--- config.mk ---
export PLATFORM = ihp-sg13g2
export DESIGN_NAME = mano_mem_sequencer_flat
export DESIGN_NICKNAME = d
export VERILOG_FILES = /design/src/rtl/mano_pkg.sv /design/src/rtl/mano_mem_sequencer_if.sv /design/src/rtl/mano_seq_counter.sv /design/src/rtl/mano_mem_sequencer.sv /design/src/flat_wrapper.sv
export SDC_FILE = /design/constraint.sdc
export NUM_CORES = 1
export LEC_CHECK = 0
export BUFFER_PORTS_ARGS = -buffer_cell sg13g2_buf_2
export CORE_UTILIZATION = 39
export DETAILED_ROUTE_END_ITERATION = 10
export PLACE_DENSITY = 0.77
export SKIP_LAST_GASP = 1
export SYNTH_ARGS = -nofsm -noshare
export SYNTH_HDL_FRONTEND = slang
export SYNTH_SLANG_ARGS = --single-unit
export TNS_END_PERCENT = 30
--- constraint.sdc ---
create_clock -name CLK -period 1 [get_ports CLK]
set_input_delay 0.05 -clock CLK [delete_from_list [all_inputs] [get_ports CLK]]
set_output_delay 0.05 -clock CLK [all_outputs]
set_load 0.02 [all_outputs]
--- src/rtl/mano_pkg.sv ---
// Shared definitions for the basic-computer memory datapath blocks.
//   - OP_AND..OP_IO : 3-bit opcode values (IR[14:12])
//   - T0..T7        : sequence-counter values
//   - dec3to8       : 3-to-8 one-hot decoder, also used by the memory and ALU blocks
//   - seq_state_e   : memory-port ownership state (CPU or program loader)
package mano_pkg;

    localparam logic [2:0] OP_AND = 3'd0;
    localparam logic [2:0] OP_ADD = 3'd1;
    localparam logic [2:0] OP_LDA = 3'd2;
    localparam logic [2:0] OP_STA = 3'd3;
    localparam logic [2:0] OP_BUN = 3'd4;
    localparam logic [2:0] OP_BSA = 3'd5;
    localparam logic [2:0] OP_ISZ = 3'd6;
    localparam logic [2:0] OP_IO  = 3'd7;

    localparam logic [2:0] T0 = 3'd0;
    localparam logic [2:0] T1 = 3'd1;
    localparam logic [2:0] T2 = 3'd2;
    localparam logic [2:0] T3 = 3'd3;
    localparam logic [2:0] T4 = 3'd4;
    localparam logic [2:0] T5 = 3'd5;
    localparam logic [2:0] T6 = 3'd6;
    localparam logic [2:0] T7 = 3'd7;

    typedef enum logic {
        CPU    = 1'b0,
        LOADER = 1'b1
    } seq_state_e;

    function automatic logic [7:0] dec3to8(input logic [2:0] sel);
        logic [7:0] res;
        res = 8'h00;
        res[sel] = 1'b1;
        return res;
    endfunction

endpackage

--- src/rtl/mano_mem_sequencer_if.sv ---
// Memory-port bundle between the sequencer, the memory and the program loader.
//   LD_REQ / LD_WE / LD_ADDR : loader request, write strobe and address
//   LD_GNT                   : loader owns the memory port
//   MEM_SEL                  : 0 = CPU drives address/data, 1 = loader drives them
//   MEM_RD / MEM_WR          : memory strobes (never both high)
//   MEM_ADDR                 : loader address while MEM_SEL=1, else 0
//
// Request/grant semantics: the loader raises LD_REQ and holds it for as long
// as it wants the port. LD_GNT rises one cycle after the request is seen at an
// instruction boundary (SC=0) and stays high while LD_REQ stays high. LD_WE is
// only honoured while LD_GNT=1. Dropping LD_REQ releases the port at the next
// clock edge.
interface mano_mem_sequencer_if #(
    parameter int AW = 12
);
    logic          LD_REQ;
    logic          LD_WE;
    logic [AW-1:0] LD_ADDR;
    logic          LD_GNT;
    logic          MEM_SEL;
    logic          MEM_RD;
    logic          MEM_WR;
    logic [AW-1:0] MEM_ADDR;

    // Sequencer side.
    modport master (
        input  LD_REQ, LD_WE, LD_ADDR,
        output LD_GNT, MEM_SEL, MEM_RD, MEM_WR, MEM_ADDR
    );

    // Loader / memory side.
    modport slave (
        output LD_REQ, LD_WE, LD_ADDR,
        input  LD_GNT, MEM_SEL, MEM_RD, MEM_WR, MEM_ADDR
    );
endinterface

--- src/rtl/mano_seq_counter.sv ---
// 3-bit sequence counter with one-hot timing decode.
//   clk, rst_n : clock, asynchronous active-low reset
//   clr        : force SC to 0 at the next edge (has priority over inc)
//   inc        : advance SC by one at the next edge
//   sc         : current count
//   t          : one-hot timing signal T0..T7
module mano_seq_counter
    import mano_pkg::*;
(
    input  logic       clk,
    input  logic       rst_n,
    input  logic       clr,
    input  logic       inc,
    output logic [2:0] sc,
    output logic [7:0] t
);

    always_ff @(posedge clk or negedge rst_n) begin
        if (!rst_n) begin
            sc <= T0;
        end else if (clr) begin
            sc <= T0;
        end else if (inc) begin
            sc <= sc + 3'd1;
        end
    end

    assign t = dec3to8(sc);

endmodule

--- src/rtl/mano_mem_sequencer.sv ---
// Timing and control sequencer for the basic-computer memory datapath.
// Owns the sequence counter, latches opcode/indirect bit at T2, and decodes
// per-cycle memory strobes and register micro-ops for fetch, indirect and
// memory-reference execution. Hands the memory port to a program loader
// only at instruction boundaries.
//   CLK, RST_N   : clock, asynchronous active-low reset
//   RUN          : 1 = fetch at T0, 0 = park at T0 (sampled at T0 only)
//   IR_IN        : instruction register, sampled at T2
//   DR_ZERO      : ISZ skip test, used at T6
//   mem          : memory/loader port bundle (master side)
//   T, D, I_BIT  : one-hot timing, one-hot latched opcode, latched indirect bit
//   AR_LD_PC..DR_INC : datapath micro-op enables
//   SC_CLR       : sequence counter clears at the next edge
//   state_dbg    : current port-ownership state
module mano_mem_sequencer
    import mano_pkg::*;
#(
    parameter int AW = 12,
    parameter int DW = 16
) (
    input  logic                 CLK,
    input  logic                 RST_N,
    input  logic                 RUN,
    input  logic [DW-1:0]        IR_IN,
    input  logic                 DR_ZERO,
    mano_mem_sequencer_if.master mem,
    output logic [7:0]           T,
    output logic [7:0]           D,
    output logic                 I_BIT,
    output logic                 AR_LD_PC,
    output logic                 IR_LD,
    output logic                 PC_INC,
    output logic                 AR_LD_IR,
    output logic                 AR_LD_MEM,
    output logic                 DR_LD,
    output logic                 AC_OP,
    output logic                 AR_INC,
    output logic                 PC_LD,
    output logic                 DR_INC,
    output logic                 SC_CLR,
    output seq_state_e           state_dbg
);

    seq_state_e    state, state_next;
    logic [2:0]    sc;
    logic          sc_inc;
    logic          force_clr;   // silent clear: illegal step or loader hold
    logic          latch_ir;
    logic          mem_rd, mem_wr;
    logic [AW-1:0] loader_addr;
    logic          is_mri_load;

    // Only the opcode and indirect bit matter here; the address field
    // belongs to the AR path.
    logic unused_ir_bits;
    assign unused_ir_bits = ^IR_IN[DW-5:0];

    mano_seq_counter u_sc (
        .clk   (CLK),
        .rst_n (RST_N),
        .clr   (SC_CLR | force_clr),
        .inc   (sc_inc),
        .sc    (sc),
        .t     (T)
    );

    always_ff @(posedge CLK or negedge RST_N) begin
        if (!RST_N) begin
            state <= CPU;
            D     <= 8'h00;
            I_BIT <= 1'b0;
        end else begin
            state <= state_next;
            if (latch_ir) begin
                D     <= dec3to8(IR_IN[DW-2:DW-4]);
                I_BIT <= IR_IN[DW-1];
            end
        end
    end

    assign is_mri_load = D[OP_AND] | D[OP_ADD] | D[OP_LDA];

    always_comb begin
        state_next = state;
        sc_inc     = 1'b0;
        force_clr  = 1'b0;
        latch_ir   = 1'b0;
        mem_rd     = 1'b0;
        mem_wr     = 1'b0;
        AR_LD_PC   = 1'b0;
        IR_LD      = 1'b0;
        PC_INC     = 1'b0;
        AR_LD_IR   = 1'b0;
        AR_LD_MEM  = 1'b0;
        DR_LD      = 1'b0;
        AC_OP      = 1'b0;
        AR_INC     = 1'b0;
        PC_LD      = 1'b0;
        DR_INC     = 1'b0;
        SC_CLR     = 1'b0;

        case (state)
            CPU: begin
                case (sc)
                    T0: begin
                        // Loader request wins over RUN at a boundary.
                        if (mem.LD_REQ) begin
                            state_next = LOADER;
                        end else if (RUN) begin
                            AR_LD_PC = 1'b1;
                            sc_inc   = 1'b1;
                        end
                    end
                    T1: begin
                        mem_rd = 1'b1;
                        IR_LD  = 1'b1;
                        PC_INC = 1'b1;
                        sc_inc = 1'b1;
                    end
                    T2: begin
                        AR_LD_IR = 1'b1;
                        latch_ir = 1'b1;
                        sc_inc   = 1'b1;
                    end
                    T3: begin
                        if (D[OP_IO]) begin
                            SC_CLR = 1'b1;
                        end else begin
                            if (I_BIT) begin
                                mem_rd    = 1'b1;
                                AR_LD_MEM = 1'b1;
                            end
                            sc_inc = 1'b1;
                        end
                    end
                    T4: begin
                        if (is_mri_load || D[OP_ISZ]) begin
                            mem_rd = 1'b1;
                            DR_LD  = 1'b1;
                            sc_inc = 1'b1;
                        end else if (D[OP_STA]) begin
                            mem_wr = 1'b1;
                            SC_CLR = 1'b1;
                        end else if (D[OP_BUN]) begin
                            PC_LD  = 1'b1;
                            SC_CLR = 1'b1;
                        end else if (D[OP_BSA]) begin
                            mem_wr = 1'b1;
                            AR_INC = 1'b1;
                            sc_inc = 1'b1;
                        end else begin
                            force_clr = 1'b1;
                        end
                    end
                    T5: begin
                        if (is_mri_load) begin
                            AC_OP  = 1'b1;
                            SC_CLR = 1'b1;
                        end else if (D[OP_BSA]) begin
                            PC_LD  = 1'b1;
                            SC_CLR = 1'b1;
                        end else if (D[OP_ISZ]) begin
                            DR_INC = 1'b1;
                            sc_inc = 1'b1;
                        end else begin
                            force_clr = 1'b1;
                        end
                    end
                    T6: begin
                        if (D[OP_ISZ]) begin
                            mem_wr = 1'b1;
                            PC_INC = DR_ZERO;
                            SC_CLR = 1'b1;
                        end else begin
                            force_clr = 1'b1;
                        end
                    end
                    default: begin
                        // T7 is never part of a legal sequence.
                        force_clr = 1'b1;
                    end
                endcase
            end
            LOADER: begin
                force_clr = 1'b1;
                mem_wr    = mem.LD_WE;
                if (!mem.LD_REQ) begin
                    state_next = CPU;
                end
            end
        endcase
    end

    assign loader_addr  = mem.LD_ADDR;
    assign mem.LD_GNT   = (state == LOADER);
    assign mem.MEM_SEL  = (state == LOADER);
    assign mem.MEM_RD   = mem_rd;
    assign mem.MEM_WR   = mem_wr;
    assign mem.MEM_ADDR = (state == LOADER) ? loader_addr : '0;
    assign state_dbg    = state;

endmodule

--- src/flat_wrapper.sv ---
// flat-port wrapper written by rule: the top's interface ports become plain ports
module mano_mem_sequencer_flat import mano_pkg::*;
#(
    parameter int AW = 12,
    parameter int DW = 16
)
  (CLK, RST_N, RUN, IR_IN, DR_ZERO, T, D, I_BIT, AR_LD_PC, IR_LD, PC_INC, AR_LD_IR, AR_LD_MEM, DR_LD, AC_OP, AR_INC, PC_LD, DR_INC, SC_CLR, state_dbg, mem_LD_REQ, mem_LD_WE, mem_LD_ADDR, mem_LD_GNT, mem_MEM_SEL, mem_MEM_RD, mem_MEM_WR, mem_MEM_ADDR);
  mano_mem_sequencer_if #(.AW(AW)) mem_i ();
  input  logic CLK;
  input  logic RST_N;
  input  logic RUN;
  input  logic [DW-1:0] IR_IN;
  input  logic DR_ZERO;
  output logic [7:0] T;
  output logic [7:0] D;
  output logic I_BIT;
  output logic AR_LD_PC;
  output logic IR_LD;
  output logic PC_INC;
  output logic AR_LD_IR;
  output logic AR_LD_MEM;
  output logic DR_LD;
  output logic AC_OP;
  output logic AR_INC;
  output logic PC_LD;
  output logic DR_INC;
  output logic SC_CLR;
  output seq_state_e state_dbg;
  input wire logic [$bits(mem_i.LD_REQ)-1:0] mem_LD_REQ;
  input wire logic [$bits(mem_i.LD_WE)-1:0] mem_LD_WE;
  input wire logic [$bits(mem_i.LD_ADDR)-1:0] mem_LD_ADDR;
  output wire logic [$bits(mem_i.LD_GNT)-1:0] mem_LD_GNT;
  output wire logic [$bits(mem_i.MEM_SEL)-1:0] mem_MEM_SEL;
  output wire logic [$bits(mem_i.MEM_RD)-1:0] mem_MEM_RD;
  output wire logic [$bits(mem_i.MEM_WR)-1:0] mem_MEM_WR;
  output wire logic [$bits(mem_i.MEM_ADDR)-1:0] mem_MEM_ADDR;
  assign mem_i.LD_REQ = mem_LD_REQ;
  assign mem_i.LD_WE = mem_LD_WE;
  assign mem_i.LD_ADDR = mem_LD_ADDR;
  assign mem_LD_GNT = mem_i.LD_GNT;
  assign mem_MEM_SEL = mem_i.MEM_SEL;
  assign mem_MEM_RD = mem_i.MEM_RD;
  assign mem_MEM_WR = mem_i.MEM_WR;
  assign mem_MEM_ADDR = mem_i.MEM_ADDR;
  mano_mem_sequencer #(.AW(AW), .DW(DW)) u_core (.CLK(CLK), .RST_N(RST_N), .RUN(RUN), .IR_IN(IR_IN), .DR_ZERO(DR_ZERO), .mem(mem_i), .T(T), .D(D), .I_BIT(I_BIT), .AR_LD_PC(AR_LD_PC), .IR_LD(IR_LD), .PC_INC(PC_INC), .AR_LD_IR(AR_LD_IR), .AR_LD_MEM(AR_LD_MEM), .DR_LD(DR_LD), .AC_OP(AC_OP), .AR_INC(AR_INC), .PC_LD(PC_LD), .DR_INC(DR_INC), .SC_CLR(SC_CLR), .state_dbg(state_dbg));
endmodule
==> summary.json, run 1 <==
{
  "route": {
    "post_drt_via_cell_ratio": 5.67,
    "drc_errors": 0,
    "route.detailed.wl_per_inst_um": 23.9,
    "drt_iter0_drc": 128,
    "final_antenna_net_count": 0,
    "first_pass_iters": 4,
    "totalWireLength_um": 5850,
    "num_vias": 1388
  },
  "yosys": {
    "syn_nets": 171,
    "synth_largest_area_cell": "dfrbpq_1",
    "post_synth_instance_area_um2": 1830,
    "avgSynthCellArea_um2": 13.4,
    "synthesis.instances": 137,
    "synth_common_cells": "and2_1, dfrbpq_1, inv_1",
    "synth_warnings": 1,
    "synth_most_common_cell": "and2_1",
    "synth-seq-area-share_pct": 34.8,
    "synth-main-ff-cell": "dfrbpq_1",
    "synth_top_cells_by_area": "dfrbpq_1, and2_1, o21ai_1, nor4_1, a21o_1",
    "synth_top_area_share_pct": 34.8,
    "synth_cell_type_count": 29,
    "ys_ff_latch": 13
  },
  "power": {
    "ir_drop_mv": 8.46,
    "leakage_power_of_the_design_uw": 0.119,
    "power_density_nw_per_um2": 1200
  },
  "layout": {
    "fin_cells": 245,
    "antenna_cells": 0,
    "post_route_cells_drive_above_1_share_pct": 40.8,
    "final_nets": 280,
    "syn_to_final_growth_pct": 54.2,
    "utilization_pct": 64.5
  },
  "die": {
    "start_util_pct": 41.8,
    "floorplan.die_area_um2": 10700,
    "fp.dieW_um": 104,
    "die_height_um": 104,
    "tap_cells": 0,
    "design.core.area_um2": 4380,
    "ioPinCount": 79,
    "floorplan.rows": 17
  },
  "global_route": {
    "globalRouteOverflowTotal": 0,
    "grt_pass1_wl_um": 8470,
    "grt_usage_pct": 7.08,
    "antenna_violations_before_repair": 0,
    "via_count_of_the_first_global_routing_pass": 1278,
    "grt_max_degree": 9
  },
  "setup_path": {
    "cp-start-kind": "flop",
    "critical_path_class": "flop to primary output",
    "worstSetupEndpointType": "primary output",
    "critical_path.max_fanout": 3,
    "worst_ep_required_time_ns": 0.95,
    "cp_data_arrival_time_ns": 1.08
  },
  "place": {
    "placed_cells": 221,
    "post-place-ws_ns": -0.0345,
    "port_buffers": 66,
    "place_hpwl_um": 4530,
    "gp_routability_congestion": 0.548
  },
  "sta": {
    "timing.setup.tns_ns": -0.985,
    "clock-skew-final_ns": 0.00371,
    "fmax_mhz": 882,
    "fin_crit_sh_pct": 113,
    "worstMarginPinSlew_ns": 0.186,
    "setup_viol": 19,
    "slew-limit-headroom_pct": 92.6,
    "setup_slack_ns": -0.134,
    "final.hold.worst_slack_ns": 0.0254,
    "final_hold_viol_count": 0,
    "drv_fanout": 0,
    "final_period_minus_worst_setup_slack_ns": 1.13,
    "grt_setup_unrepaired": "yes",
    "final_max_slew_violation_count": 0
  },
  "clocking": {
    "cts_tree": "built",
    "cts_htree_levels": 1,
    "worst_setup_hold_path_clk_slew_ns": 0.07,
    "ctsLongestPathBuffers": 2,
    "cts_sinks": 13,
    "clk_latency_ns": 0.17,
    "cts_hold_buffers": 0,
    "numCtsBuffers": 3,
    "cts.root.buffer_cell": "buf_2"
  },
  "run_status": {
    "violations_in_the_final_reports": "setup timing",
    "run_status": "finished, violations left"
  },
  "job": {
    "number_of_max_capacitance_violations_reported": 0
  },
  "worst_hold_path": {
    "timing.hold.worst.class": "input port to flop"
  }
}
-- where the power goes --
group          switching [uW]  internal [uW]
Combinational            1150            935
Sequential                132           1010
Clock                     102           63.3
Total                    1380           2010
-- cells by family after synthesis --
family / synth area share, %
AO/OA/AOI/OAI: 14.0
buffers and inverters: 9.21
flip-flops: 34.8
multiplexers: 1.98
AND/OR/NAND/NOR: 40.1
-- final timing paths --
| check | startpoint | endpoint | slack (ns) | cells past startpoint |
|---|---|---|---|---|
| max in group asynchronous | RST_N | u_core.D[4]$_DFFE_PN0P_ | 0.71 | 2 |
| min in group asynchronous | RST_N | u_core.D[2]$_DFFE_PN0P_ | 0.10 | 1 |
| min reg2reg | u_core.I_BIT$_DFFE_PN0P_ | u_core.I_BIT$_DFFE_PN0P_ | 0.35 | 1 |
| max | u_core.D[2]$_DFFE_PN0P_ | mem_MEM_WR | -0.13 | 6 |
| max reg2reg | u_core.D[2]$_DFFE_PN0P_ | u_core.u_sc.sc[1]$_DFFE_PN0P_ | -0.11 | 7 |
| min | mem_LD_REQ | u_core.mem.LD_GNT$_DFF_PN0_ | 0.03 | 3 |
-- layout make-up --
| class | count | area [um2] |
|---|---|---|
| sequential | 13 | 653 |
| clock inverter | 1 | 5.44 |
| fill | 230 | 1550 |
| inverter | 13 | 70.8 |
| timing repair buffer | 113 | 998 |
| clock buffer | 3 | 27.2 |
| multi-input combinational | 102 | 1070 |
-- timing repair --
action,in CTS,in global routing
setup buffers,10,12
gates resized for setup,14,8
pin swaps,8,12
endpoints found under the setup margin,28,28
-- flip-flops by register name (all words and copies together), names as in the netlist --
register           flops
u_core.mem.LD_GNT      1
u_core.D               8
u_core.I_BIT           1
u_core.u_sc.sc         3
-- stage by stage --
step / instance area [um2] / power (uW)
2_1_floorplan: 1840 / 2230
3_5_place_dp: 2540 / 2890
5_1_grt: 2830 / 3620
4_1_cts: 2710 / 3170
6_report: 2830 / 3390
3_3_place_gp: 2540 / 2850
-- critical path: stages, from the launching register on --
cell and delay [ns]:
dfrbpq_2 0.21, nor4_2 0.20, buf_2 0.13, nand3_1 0.07, o21ai_1 0.10, mux2_1 0.11
buf_2 0.10
-- metal layers --
metal   GRT usage (%)  wire, um  vias to the layer above
Metal2           17.5      2760                      610
Metal3           11.4      2700                       78
Metal1              -         -                      700
Metal5              0         0                        -
Metal4          0.182       393                        0
-- placed cells by master (no fill, tap or decap), drive strengths merged --
master / synthesis / routed
buf: 9 / 116
and2: 17 / 17
inv: 13 / 14
dfrbpq: 13 / 13
o21ai: 10 / 10
nor4: 10 / 10
nor2: 9 / 9
nand2: 8 / 8
nand2b: 6 / 6
nand3: 6 / 6
a21o: 6 / 6
nor3: 5 / 5
or2: 4 / 4
a22oi: 3 / 3
a21oi: 3 / 3
nor2b: 3 / 3
and3: 2 / 2
nand4: 2 / 2
mux2: 2 / 2
a221oi: 2 / 2
nand3b: 1 / 1
or3: 1 / 1
and4: 1 / 1
or4: 1 / 1
(Power assumes the default switching activity.)
==> inputs of run 2 (changes only) <==
--- a/config.mk
+++ b/config.mk
@@ -8,6 +8,7 @@
 export BUFFER_PORTS_ARGS = -buffer_cell sg13g2_buf_2
 export CORE_UTILIZATION = 39
 export DETAILED_ROUTE_END_ITERATION = 10
+export GPL_TIMING_DRIVEN = 0
 export PLACE_DENSITY = 0.77
 export SKIP_LAST_GASP = 1
 export SYNTH_ARGS = -nofsm -noshare
==> run 2 against run 1 <==
  * The flow still finishes with violations (setup timing)
  * Maximum frequency decreased by 3.3%
  * Wire length increased by 7.7%
  * Clock power about the same
  * Clock-buffer cell count unchanged
  * Final cell count decreased by 0.82%
==> summary.json, run 2 (synthesis gave the netlist of run 1 again) <==
{
  "clocking": {
    "cts_tree": "built",
    "cts.root.buffer_cell": "buf_2",
    "numCtsBuffers": {"value": 3, "change": "unchanged"},
    "ctsLongestPathBuffers": {"value": 2, "change": "unchanged"},
    "clk_latency": {"value": 0.17, "unit": "ns", "change": "about the same"},
    "cts_htree_levels": {"value": 1, "change": "unchanged"},
    "worst_setup_hold_path_clk_slew": {"value": 0.07, "unit": "ns", "change": "about the same"},
    "cts_sinks": {"value": 13, "change": "unchanged"}
  },
  "sta": {
    "worstMarginPinSlew": {"value": 0.242, "unit": "ns", "change": "+0.0562 ns"},
    "setup_viol": {"value": 25, "change": "+6"},
    "final_max_slew_violation_count": {"value": 0, "change": "unchanged"},
    "slew-limit-headroom": {"value": 90.3, "unit": "%", "change": "-2.2 points"},
    "setup_slack": {"value": -0.173, "unit": "ns", "change": "-0.0388 ns"},
    "clock-skew-final": {"value": 0.00345, "unit": "ns", "change": "-0.000263 ns"},
    "grt_setup_unrepaired": "yes",
    "final_hold_viol_count": {"value": 0, "change": "unchanged"},
    "fin_crit_sh": {"value": 117, "unit": "%", "change": "+3.9 points"},
    "final_period_minus_worst_setup_slack": {"value": 1.17, "unit": "ns", "change": "+0.0388 ns"},
    "drv_fanout": {"value": 0, "change": "unchanged"},
    "fmax": {"value": 853, "unit": "MHz", "change": "-3.3%"}
  },
  "layout": {
    "finish.instance_area": {"value": 3070, "unit": "um2", "change": "+8.6%"},
    "final_cell_mix": "buf_2, buf_1, and2_1",
    "syn_to_final_growth_pct": 67.4,
    "antenna_cells": {"value": 0, "change": "unchanged"},
    "final_nets": {"value": 278, "change": "-0.71%"},
    "regMostFlops": "u_core.D",
    "final-seq-area": {"value": 648, "unit": "um2", "change": "-0.83%"},
    "largest_registers": "u_core.D: 8 flops, u_core.u_sc.sc: 3 flops",
    "post_route_cells_drive_above_1_share": {"value": 47.7, "unit": "%", "change": "+6.9 points"},
    "largest_register_ffs": {"value": 8, "change": "unchanged"},
    "multi_input_area": {"value": 1120, "unit": "um2", "change": "+4.6%"},
    "layout.filler_cells": {"value": 221, "change": "-3.9%"},
    "layout.cells.most_common": "buf_2"
  },
  "setup_path": {
    "worstRegToRegCells": {"value": 7, "change": "unchanged"},
    "worstSetupEndpointType": "primary output",
    "worst_ep_required_time": {"value": 0.95, "unit": "ns", "change": "about the same"},
    "cp_data_arrival_time": {"value": 1.12, "unit": "ns", "change": "+0.04 ns"},
    "worst-r2r-setup-slack": {"value": -0.16, "unit": "ns", "change": "-0.05 ns"},
    "critical_path_class": "flop to primary output",
    "critical_path.max_fanout": {"value": 3, "change": "unchanged"},
    "rr_startpoint": "u_core.u_sc.sc[1]$_DFFE_PN0P_",
    "capturing_point_of_the_worst_reg2reg_path": "u_core.u_sc.sc[1]$_DFFE_PN0P_",
    "cp-start-kind": "flop"
  },
  "worst_hold_path": {
    "timing.hold.worst.class": "input port to flop",
    "hold_path.startpoint": "mem_LD_REQ",
    "min_path_cells": {"value": 3, "change": "unchanged"},
    "worstHoldEndpoint": "u_core.mem.LD_GNT$_DFF_PN0_"
  },
  "die": {
    "floorplan.die_area": {"value": 10700, "unit": "um2", "change": "unchanged"},
    "start_util": {"value": 41.8, "unit": "%", "change": "unchanged"},
    "floorplan.rows": {"value": 17, "change": "unchanged"},
    "fp.dieW": {"value": 104, "unit": "um", "change": "unchanged"},
    "design.core.area": {"value": 4380, "unit": "um2", "change": "unchanged"},
    "die_height": {"value": 104, "unit": "um", "change": "unchanged"},
    "ioPinCount": {"value": 79, "change": "unchanged"},
    "tap_cells": {"value": 0, "change": "unchanged"}
  },
  "route": {
    "route.metal4.wl": {"value": 362, "unit": "um", "change": "-7.9%"},
    "num_vias": {"value": 1368, "change": "-1.4%"},
    "top_layer_used": "Metal4",
    "totalWireLength": {"value": 6300, "unit": "um", "change": "+7.7%"},
    "drc_errors": {"value": 0, "change": "unchanged"},
    "post_drt_via_cell_ratio": {"value": 5.63, "change": "-0.63%"},
    "route.detailed.wl_per_inst": {"value": 25.9, "unit": "um", "change": "+8.6%"},
    "first_pass_iters": {"value": 4, "change": "unchanged"},
    "metal3_wirelength": {"value": 2930, "unit": "um", "change": "+8.5%"},
    "final_antenna_net_count": {"value": 0, "change": "unchanged"},
    "drt_iter0_drc": {"value": 125, "change": "-2.3%"},
    "drt-metal2-wl": {"value": 3010, "unit": "um", "change": "+9.1%"}
  },
  "power": {
    "ir_drop": {"value": 13.3, "unit": "mV", "change": "+57%"},
    "power_density": {"value": 1210, "unit": "nW/um2", "change": "+0.43%"},
    "report.power.total": {"value": 3700, "unit": "uW", "change": "+9.1%"},
    "leakage_power_of_the_design": {"value": 0.109, "unit": "uW", "change": "-8.4%"}
  },
  "run_status": {
    "violations_in_the_final_reports": "setup timing",
    "run_status": "finished, violations left"
  },
  "global_route": {
    "via_count_of_the_first_global_routing_pass": {"value": 1326, "change": "+3.8%"},
    "grt_max_degree": {"value": 9, "change": "unchanged"},
    "globalRouteOverflowTotal": {"value": 0, "change": "unchanged"},
    "grt_pass1_wl": {"value": 9210, "unit": "um", "change": "+8.8%"},
    "antenna_violations_before_repair": {"value": 0, "change": "unchanged"},
    "grt_usage": {"value": 7.82, "unit": "%", "change": "+0.74 points"}
  },
  "place": {
    "placement.cell_area": {"value": 2510, "unit": "um2", "change": "-1.1%"},
    "port_buffers": {"value": 66, "change": "unchanged"},
    "gp_routability_congestion": {"value": 0.542, "change": "-1.2%"},
    "place_hpwl": {"value": 4620, "unit": "um", "change": "+1.9%"}
  },
  "job": {
    "number_of_max_capacitance_violations_reported": {"value": 0, "change": "unchanged"}
  }
}
==> run 2: cell types whose count changed in the layout (fill, tap and decap cells not counted), moves of 3 or more <==
cell	before	now
buf_1	37	24
buf_8	2	12
dfrbpq_1	4	7
dfrbpq_2	9	6
nor4_1	6	3
nor4_2	4	7
==> run 2: worst max-delay path by stage <==
stage,startpoint,endpoint,slack (ns),depth (start not counted)
final,u_core.u_sc.sc[1]$_DFFE_PN0P_,AR_INC,-0.17,6
after global routing,u_core.u_sc.sc[1]$_DFFE_PN0P_,AR_INC,-0.26,6
after CTS,u_core.u_sc.sc[1]$_DFFE_PN0P_,AR_INC,-0.17,6
after detailed placement,u_core.u_sc.sc[0]$_DFFE_PN0P_,u_core.D[0]$_DFFE_PN0P_,-0.28,7
after global placement,u_core.D[5]$_DFFE_PN0P_,u_core.u_sc.sc[0]$_DFFE_PN0P_,-0.09,4
after floorplan,u_core.u_sc.sc[1]$_DFFE_PN0P_,mem_MEM_RD,0.007,5
==> run 2: layout make-up <==
| type | instances | area share (%) |
|---|---|---|
| multi-input cells | 102 | 36.5 |
| repair buffers | 103 | 35.2 |
| flip-flops and latches | 13 | 21.1 |
| plain buffers | 8 | 3.73 |
| inverters | 13 | 2.37 |
| clock buffers | 3 | 0.887 |
| clock inverters | 1 | 0.177 |
==> run 2: metal layers <==
layer | GRT usage, % | vias to the layer above
Metal1 | - | 694
Metal2 | 19.7 | 618
Metal3 | 12.3 | 56
Metal4 | 0.319 | 0
Metal5 | 0 | -
==> run 2: worst max-delay path, stage by stage, from the launching register on <==
cell and delay (ns):
dfrbpq_2 0.21, buf_4 0.08, buf_8 0.07, or2_2 0.14
nor4_2 0.16, and4_1 0.20, buf_8 0.09
==> run 2: report_power, final <==
| part | internal, uW | switching [uW] | total (uW) |
|---|---|---|---|
| Clock | 63.4 | 104 | 167 |
| Combinational | 1160 | 1230 | 2400 |
| Sequential | 999 | 134 | 1130 |
| Total | 2220 | 1470 | 3700 |
==> run 2: stage by stage <==
stage | setup WS, ns | TNS (ns) | hold slack (ns) | std cells | utilization, %
floorplan | 0.00730 | 0 | 0.135 | 137 | -
global placement | -0.0944 | -0.231 | 0.205 | 203 | 55.8
detailed placement | -0.281 | -3.62 | 0.219 | 213 | 57.4
CTS | -0.167 | -2.56 | 0.0265 | 236 | 66.1
global route | -0.261 | -4.45 | 0.0304 | 243 | 70.0
finish | -0.173 | -2.02 | 0.0325 | 243 | 70.0
==> run 2: what timing repair did <==
| item | 4_1_cts | 5_1_grt |
|---|---|---|
| setup buffers | 19 | 8 |
| pin swaps | 17 | 7 |
| endpoints found under the setup margin | 43 | 40 |
| hold buffers | 0 | 0 |
| gates resized for setup | 34 | 17 |
